<file path="src/rtl/trng_collector.sv">
// trng_collector: ring-oscillator entropy collector -> word assembler -> output word FIFO.
// Define TRNG_COLLECTOR_VON_NEUMANN_EN to insert a Von Neumann debiaser ahead of the assembler.

module trng_sync_lane (
   input  logic clk,
   input  logic rst,
   input  logic d,
   output logic q
);
   logic meta;

   always_ff @(posedge clk) begin
      if (rst) begin
         meta <= 1'b0;
         q    <= 1'b0;
      end else begin
         meta <= d;
         q    <= meta;
      end
   end
endmodule

module trng_collector #(
   parameter int  NUM_SRC    = 4,
   parameter int  VEC_W      = 8,
   parameter int  FIFO_DEPTH = 4,
   parameter int  SAMPLE_DIV = 1,
   localparam int SEL_W      = (NUM_SRC > 1) ? $clog2(NUM_SRC) : 1,
   localparam int AW         = $clog2(FIFO_DEPTH),
   localparam int LVL_W      = AW + 1,
   localparam int CNT_W      = $clog2(VEC_W)
) (
   input  logic               clk,
   input  logic               rst,
   input  logic               en,
   input  logic [NUM_SRC-1:0] src_bits,
   input  logic [SEL_W-1:0]   src_sel,
   input  logic               mode,
   input  logic               out_ready,
   input  logic               clr_ovf,
   output logic [VEC_W-1:0]   out_data,
   output logic               out_valid,
   output logic [LVL_W-1:0]   level,
   output logic               overflow
);
   localparam logic [8:0]       DIV_LAST = 9'(SAMPLE_DIV - 1);
   localparam logic [CNT_W-1:0] BIT_LAST = CNT_W'(VEC_W - 1);
   localparam logic [SEL_W:0]   SRC_CNT  = (SEL_W + 1)'(NUM_SRC);
   localparam logic [LVL_W-1:0] LVL_FULL = LVL_W'(FIFO_DEPTH);

   typedef struct packed {
      logic             vld;
      logic [VEC_W-1:0] word;
   } push_t;

   // ---------------- input synchronisers ----------------
   logic [NUM_SRC-1:0] sync;

   for (genvar i = 0; i < NUM_SRC; i++) begin : g_sync
      trng_sync_lane u_lane (
         .clk (clk),
         .rst (rst),
         .d   (src_bits[i]),
         .q   (sync[i])
      );
   end

   // ---------------- sample strobe ----------------
   logic [8:0] div_cnt;
   logic       strobe;

   assign strobe = en && (div_cnt == DIV_LAST);

   always_ff @(posedge clk) begin
      if (rst)         div_cnt <= '0;
      else if (strobe) div_cnt <= '0;
      else if (en)     div_cnt <= div_cnt + 9'd1;
   end

   // ---------------- source select / config tracking ----------------
   logic [SEL_W-1:0] prev_sel;
   logic             prev_mode;
   logic             cfg_chg;
   logic             sel_ok;
   logic [SEL_W-1:0] sel_eff;
   logic             raw;
   logic             samp;

   // Capture the live config during reset so a config held across reset is not seen as a change.
   always_ff @(posedge clk) begin
      prev_sel  <= src_sel;
      prev_mode <= mode;
   end

   assign cfg_chg = (src_sel != prev_sel) || (mode != prev_mode);
   assign sel_ok  = ({1'b0, src_sel} < SRC_CNT);
   assign sel_eff = sel_ok ? src_sel : '0;
   assign raw     = mode ? ^sync : sync[sel_eff];
   // A sample taken in the cycle the config changes belongs to neither word; drop it.
   assign samp    = strobe && !cfg_chg;

   // ---------------- optional debiaser ----------------
   logic acc_vld;
   logic acc_bit;

`ifdef TRNG_COLLECTOR_VON_NEUMANN_EN
   logic vn_have;
   logic vn_first;

   always_ff @(posedge clk) begin
      if (rst || cfg_chg) begin
         vn_have  <= 1'b0;
         vn_first <= 1'b0;
      end else if (samp) begin
         if (!vn_have) begin
            vn_first <= raw;
            vn_have  <= 1'b1;
         end else begin
            vn_have  <= 1'b0;
         end
      end
   end

   // Pair 01 yields 0, 10 yields 1: the first bit of a differing pair is the output.
   assign acc_vld = samp && vn_have && (vn_first != raw);
   assign acc_bit = vn_first;
`else
   assign acc_vld = samp;
   assign acc_bit = raw;
`endif

   // ---------------- word assembler ----------------
   logic [VEC_W-2:0] part;
   logic [CNT_W-1:0] bit_cnt;
   push_t            push;

   assign push.word = {part, acc_bit};
   assign push.vld  = acc_vld && (bit_cnt == BIT_LAST);

   always_ff @(posedge clk) begin
      if (rst || cfg_chg) begin
         part    <= '0;
         bit_cnt <= '0;
      end else if (acc_vld) begin
         part    <= push.word[VEC_W-2:0];
         bit_cnt <= push.vld ? '0 : bit_cnt + CNT_W'(1);
      end
   end

   // ---------------- output FIFO ----------------
   logic [VEC_W-1:0] mem [FIFO_DEPTH];
   logic [AW-1:0]    wr_ptr;
   logic [AW-1:0]    rd_ptr;
   logic [LVL_W-1:0] count;
   logic             full;
   logic             pop;
   logic             wr_en;
   logic             drop;

   assign full  = (count == LVL_FULL);
   assign pop   = out_valid && out_ready;
   // When full, a same-cycle pop frees the slot the write lands in.
   assign wr_en = push.vld && (!full || pop);
   assign drop  = push.vld && full && !pop;

   always_ff @(posedge clk) begin
      if (wr_en) mem[wr_ptr] <= push.word;
   end

   always_ff @(posedge clk) begin
      if (rst) begin
         wr_ptr <= '0;
         rd_ptr <= '0;
         count  <= '0;
      end else begin
         if (wr_en) wr_ptr <= wr_ptr + AW'(1);
         if (pop)   rd_ptr <= rd_ptr + AW'(1);
         case ({wr_en, pop})
            2'b10:   count <= count + LVL_W'(1);
            2'b01:   count <= count - LVL_W'(1);
            default: count <= count;
         endcase
      end
   end

   always_ff @(posedge clk) begin
      if (rst)          overflow <= 1'b0;
      else if (drop)    overflow <= 1'b1;
      else if (clr_ovf) overflow <= 1'b0;
   end

   assign out_valid = (count != '0);
   assign level     = count;
   assign out_data  = out_valid ? mem[rd_ptr] : '0;

endmodule

</file>
<file path="config.mk">
export PLATFORM = ihp-sg13g2
export DESIGN_NAME = trng_collector
export DESIGN_NICKNAME = d
export VERILOG_FILES = /design/src/rtl/trng_collector.sv
export SDC_FILE = /design/constraint.sdc
export NUM_CORES = 1
export LEC_CHECK = 0
export BUFFER_PORTS_ARGS = -buffer_cell sg13g2_buf_2
export CORE_MARGIN = 30
export CORE_UTILIZATION = 63
export CTS_CLUSTER_DIAMETER = 100
export DETAILED_ROUTE_END_ITERATION = 8
export PLACE_DENSITY = 0.89
export SLEW_MARGIN = 20
export SYNTH_ARGS = -nofsm -noshare
export SYNTH_HDL_FRONTEND = slang
export SYNTH_HIERARCHICAL = 1
export SYNTH_SLANG_ARGS = --single-unit
</file>
<file path="constraint.sdc">
create_clock -name clk -period 2.2 [get_ports clk]
set_clock_uncertainty 0.15 [all_clocks]
set_input_delay 0.44 -clock clk [delete_from_list [all_inputs] [get_ports clk]]
set_output_delay 0.44 -clock clk [all_outputs]
set_load 0.05 [all_outputs]
</file>
==> results.md, run 1 <==
- Setup violators final: 0
- CP Class: flop to primary output
- WL final: 8300 µm
- Clock-pin slew on the worst setup and hold paths: about 0.03 ns
- Critical path data required time: between 1.5 and 2 ns
- Site row count: 25
- ANT nets after route: 0
- Failing checks: fanout limit
- Total vias in the final route: roughly 2000
- Post-CTS Resized: 0
- # IOs: 25
- Post-route cell area: 7190 µm²
- Total Power: about 2.8 mW
- Area fraction of the dominant cell type after synthesis: around three fifths
- Worst endpoint data arrival time: approximately 1.3 ns
- Area contributors post-synth: dfrbpq_1, mux2_1, mux4_1
- HP Class: input pin to flop
- Main synth FF type: dfrbpq_1
- Global route overflow: 0
- Seq/Total Area, Yosys: around three fifths
- Startpoint types: flop
- Buffers on Ports: 24
- Hold_ws: around 0.067 ns
- Die area: ~25000 µm²
- Worst-path maximum fanout: 8
- Status: complete, but fails checks
- 1st-iter DRT viols: around 100
- Worst Setup End Kind: primary output
- WL per Instance: roughly 22 µm
- Count leader, synth: dfrbpq_1
- VDD IR-drop max: between 3 and 4 mV
- Routability cong.: roughly 0.50
- Netlist Area Pre-Place: a little over 6000 µm²
- Largest net degree at the start of global routing: 17
- Hpwl dp: roughly 6400 µm
- Tcrit/Tclk final: between 80 and 90%
- Worst-Margin Slew: roughly 0.42 ns
- Slew HR: roughly 83%
- Fmax: between 0.5 and 0.6 GHz
- Setup TNS: 0 ns
- Power Density: between 300 and 400 nW/µm²
- Vias in the first global route: 2116
- RSZ-0062 raised after global routing: no
- Leakage: approximately 170 nW
- Nets: ~400
- Max Transition Viols Final: 0
- Die H: about 160 µm
- CTS root buffer: buf_4
- Pre-Repair DR Iteration Count: 4
- CTS H-tree depth: 4
- Max clock buf depth: 2
- Worst-skew pair later-pin latency: 0.33 ns
- Antenna violations before repair: 0
- CTS tree: done
- Cts bufs inserted: 17
- Clk sinks: 72
- Starting Density: approximately two thirds
- Top cells by count, synth: dfrbpq_1, mux2_1, nor2_1
- Yosys reg bits: just over 70
- Pins over their fanout limit: 1
- Die width: ~160 µm
- Minimum clock period: between 1.5 and 2 ns
- Synth warn: 7
- Fillcell total: 367
- Hold buffers post-CTS: 0
- Syn Inst Count: roughly 270
- Placed cell area: ~6800 µm²
- Mean Syn Cell Area: approximately 23 µm²
- Drt drc: 0
- TAP cells: 0
- Post-CTS Repair Setup Buffers: 0
- Library cells used by synthesis: 30
- First-pass GRT wire length: between 10000 and 15000 µm
- Count of final hold-check violations: 0
- Vias/cell: 5.24
- Core Area: between 9000 and 10000 µm²
- # diodes: 0
- Share of cells above drive strength 1: 11.9%
- Total GRT Usage: under 10%
- Syn-to-layout area delta: 18.2%
- Synth area leader: dfrbpq_1
- Max Cap Violations: 0
routing by layer:
layer	routed length [µm]	global-route usage [%]	up-vias	share of wire, %
Metal1	-	-	1151	-
Metal2	4840	13.2	835	58
Metal3	3300	6.87	36	40
Metal4	154	0	0	1.9
Metal5	0	0	-	0
cell type report:
class,count,area [µm²],share of cell area (%)
flip-flops and latches,72,3530,49.1
multi-input cells,175,2370,32.9
tie cells,72,523,7.27
clock buffers,17,392,5.45
repair buffers,35,298,4.14
clock inverters,8,43.5,0.606
inverters,7,38.1,0.530
per-stage QoR:
| stage | instances | utilization (%) | worst slack [ns] |
|---|---|---|---|
| 6_report | 386 | 77.7 | 0.275 |
| 3_3_place_gp | 361 | 73.0 | 0.205 |
| 5_1_grt | 386 | 77.7 | 0.205 |
| 4_1_cts | 386 | 77.7 | 0.255 |
| 2_1_floorplan | 336 | - | 0.554 |
| 3_5_place_dp | 361 | 73.0 | 0.128 |
registers in the layout, summed over array words and instances (netlist names), named ones only:
| signal | cells |
|---|---|
| mem | 32 |
| div_cnt | 9 |
| part | 7 |
| g_sync.u_lane/meta | 4 |
| g_sync.u_lane/q | 4 |
| bit_cnt | 3 |
| level | 3 |
| prev_sel | 2 |
| rd_ptr | 2 |
| wr_ptr | 2 |
| overflow | 1 |
| prev_mode | 1 |
power breakdown:
group          internal, mW  switching (mW)
Sequential             1.78         0.00443
Clock                 0.558           0.340
Combinational        0.0275          0.0418
cell usage in the layout, fill, tap and decap left out, types with 6 or more instances in the layout:
| cell | instances |
|---|---|
| nor2_1 | 22 |
| mux4_1 | 9 |
| mux2_1 | 40 |
| and2_1 | 19 |
| nor2b_1 | 9 |
| xnor2_1 | 14 |
| buf_1 | 11 |
| dfrbpq_1 | 72 |
| nand3_1 | 6 |
| tiehi | 72 |
| nand2_1 | 8 |
| buf_8 | 16 |
| inv_1 | 15 |
| nor3_1 | 9 |
| xor2_1 | 7 |
| buf_2 | 24 |
worst max-delay path: stages (launching register included):
cell and delay (ns):
dfrbpq_1 0.45, mux4_1 0.33, and2_1 0.09, buf_2 0.13
cells by family (layout without fill, tap and decap cells):
kind of cell,count (synthesis),count (layout),share of synthesized area [%]
flops,72,72,58.0
simple gates,97,97,15.0
mux,49,49,17.6
buf+inv,17,67,2.45
compound gates,8,8,1.37
xor+xnor,21,21,5.01
other cells,5,72,0.597
final timing paths:
check,slack [ns],startpoint,endpoint,cells past startpoint
worst min-delay path,0.07,src_sel[0],prev_sel[0],1
worst min register to register,0.11,g_sync[1].u_lane/meta,g_sync[1].u_lane/q,1
worst max register to register,0.48,bit_cnt[2],mem[3][2],5
worst max-delay path,0.27,flop,out_data[4],3
(Power assumes the default switching activity.)
==> run 2, diff against run 1 <==
--- a/config.mk
+++ b/config.mk
@@ -14,5 +14,4 @@
 export SLEW_MARGIN = 20
 export SYNTH_ARGS = -nofsm -noshare
 export SYNTH_HDL_FRONTEND = slang
-export SYNTH_HIERARCHICAL = 1
 export SYNTH_SLANG_ARGS = --single-unit
==> run 2 against run 1 <==
Compared with the run above:
- the flow still finishes with violations (fanout limit)
- utilization rose by 0.33 points
- fmax shrank 1.2%
- via count up 2.5%
- largest cell class unchanged
- critical endpoint is now out_data[7]
==> results.md, run 2 <==
- Synth area leader: dfrbpq_1
- RSZ-0062 raised after global routing: no
- Crit-path cells: mux4_1 > and2_1 > buf_2
- Hold Path Cell Cnt: 1
- Mean Syn Cell Area: roughly 23 µm²
- ANT nets after route: 0
- Reg2Reg Capture Point: mem[3][1]
- Sequential cell area: 3530 µm²
- Critical path data required time: 1.61 ns
- Post-layout util: around 78%
- Worst path max stage delay: about 0.46 ns
- Syn-to-layout area delta: 18.6%
- CTS root buffer: buf_4
- Seq/Total Area, Yosys: 57.9%
- Hold buffers post-CTS: 0
- Clock-pin slew on the worst setup and hold paths: 0.03 ns
- CTS H-tree depth: 4
- Buffers on Ports: 24
- TAP cells: 0
- Area fraction of the dominant cell type after synthesis: a little under 60%
- Top Registers: mem (32), div_cnt (9), part (7)
- Fmax: 0.513 GHz
- Site row count: 25
- Drt drc: 0
- Failing checks: fanout limit
- Area of the multi-input gates: ~2400 µm²
- VDD IR-drop max: 2.07 mV
- Antenna violations before repair: 0
- Yosys reg bits: 72
- Worst-Margin Slew: about 0.43 ns
- Vias/cell: 5.34
- Startpoint types: flop
- WL per Instance: ~23 µm
- Worst-path maximum fanout: 8
- Most frequent cells in the layout: dfrbpq_1, tiehi, mux2_1, nor2_1, buf_2
- Syn Inst Count: 268
- Max Cap Violations: 0
- Post-CTS Resized: 0
- Library cells used by synthesis: 34
- Cts bufs inserted: 17
- Core Area: 9250 µm²
- Top cells by count, synth: dfrbpq_1, mux2_1, nor2_1
- Reg2reg setup slack: 0.50 ns
- Area contributors post-synth: dfrbpq_1, mux2_1, mux4_1
- Setup TNS: 0 ns
- CP delay by family, top: flip-flops
- Worst Setup End Kind: primary output
- R2R cell count: 5
- Die width: 158 µm
- Critical path depth: 3
- Share of cells above drive strength 1: between 10% and 20%
- Total vias in the final route: a little over 2000
- Max clock buf depth: 2
- Status: complete, but fails checks
- Count leader, synth: dfrbpq_1
- CTS tree: done
- Total GRT Usage: roughly 5.1%
- Netlist Area Pre-Place: 6090 µm²
- Synth warn: 1
- Main synth FF type: dfrbpq_1
- Global route overflow: 0
- Critical Path Sink: out_data[7]
- Pre-Repair DR Iteration Count: 4
- Setup violators final: 0
- Post-CTS Repair Setup Buffers: 0
- Max FFs per register: 32
- Hpwl dp: approximately 6700 µm
- Die area: 25100 µm²
- Power Density: around 380 nW/µm²
- 1st-iter DRT viols: roughly 120
- Largest reg by FF count: mem
- Vias in the first global route: between 2000 and 2500
- Die H: about 160 µm
- Crit path buf inv count: 1
- # IOs: 25
- Count of final hold-check violations: 0
- Pins over their fanout limit: 1
- CP Class: flop to primary output
- Largest net degree at the start of global routing: 17
- WL final: 8830 µm
- HP Class: input pin to flop
- Worst-skew pair later-pin latency: between 0.3 and 0.4 ns
- Slowest CP cell: dfrbpq_1
- # diodes: 0
- Worst endpoint data arrival time: between 1 and 1.5 ns
- Routability cong.: approximately 0.5
- Max Transition Viols Final: 0
- Nets: about 390
- Fillcell total: slightly below 400
- Minimum clock period: just under 2 ns
- Worst flop-to-flop path startpoint: prev_sel[0]
- Tcrit/Tclk final: between 80% and 90%
- Leakage: around 170 nW
- Slew HR: 82.8%
- Starting Density: between 60% and 70%
- First-pass GRT wire length: roughly 14000 µm
- Clk sinks: 72
==> run 2: cell count changes after synthesis, sizes merged, moves of 3 or more <==
cell,change
nor2,+3
inv,-3
or2,+3
nor2b,+4
buf,+3
tiehi,-4
nor3,-4
==> run 2: layout make-up <==
type | instances | share of cell area (%)
Clock buffer | 17 | 5.43
Clock inverter | 8 | 0.603
Inverter | 4 | 0.302
Multi-Input combinational cell | 178 | 33.2
Tie cell | 72 | 7.24
Timing Repair Buffer | 37 | 4.32
Sequential cell | 72 | 48.9
==> run 2: how the worst min path moves through the flow <==
stage | start | to | slack [ns]
floorplan | g_sync[0].u_lane.meta | g_sync[0].u_lane.q | 0.1
global placement | g_sync[3].u_lane.meta | g_sync[3].u_lane.q | 0.1
detailed placement | g_sync[3].u_lane.meta | g_sync[3].u_lane.q | 0.10
CTS | src_sel[0] | prev_sel[0] | 0.06
global route | src_sel[0] | prev_sel[0] | 0.04
finish | src_sel[0] | prev_sel[0] | 0.07
==> run 2: per-stage QoR <==
| step | hold WS [ns] | instances | setup WS (ns) | power, mW | cell area [µm²] |
|---|---|---|---|---|---|
| after floorplan | 0.0964 | 339 | 0.449 | 1.86 | 6600 |
| after CTS | 0.0574 | 388 | 0.240 | 2.77 | 7220 |
| after global placement | 0.0982 | 363 | 0.224 | 1.87 | 6780 |
| final | 0.0666 | 388 | 0.252 | 2.76 | 7220 |
| after detailed placement | 0.100 | 363 | 0.145 | 1.87 | 6780 |
| after global routing | 0.0417 | 388 | 0.184 | 2.83 | 7220 |
==> run 2: per-layer routing <==
layer | track usage [%] | wire, µm | share of wire (%)
Metal2 | 14.2 | 5230 | 59
Metal3 | 7.14 | 3390 | 38
Metal5 | 0 | 0 | 0
Metal4 | 0 | 205 | 2.3
==> run 2: cell families after synthesis <==
kind of cell	after synthesis	share of synthesized area, %
flops	72	57.9
simple gates	100	15.3
xor+xnor	21	5.01
mux	51	18.2
compound gates	6	0.983
buf+inv	17	2.53
other cells	1	0.119
==> run 2: worst reg2reg max path, delay by kind of cell (launching register included) <==
family           cells  stage delay, ns
XOR/XNOR             1            0.09
AND/OR/NAND/NOR      3            0.95
flip-flops           1            0.18
multiplexers         1            0.22
==> run 2: where the power goes <==
part           total [mW]  switching (mW)  internal, mW
clock network       0.906           0.347         0.558
logic              0.0716          0.0426        0.0290
registers            1.79         0.00479          1.78
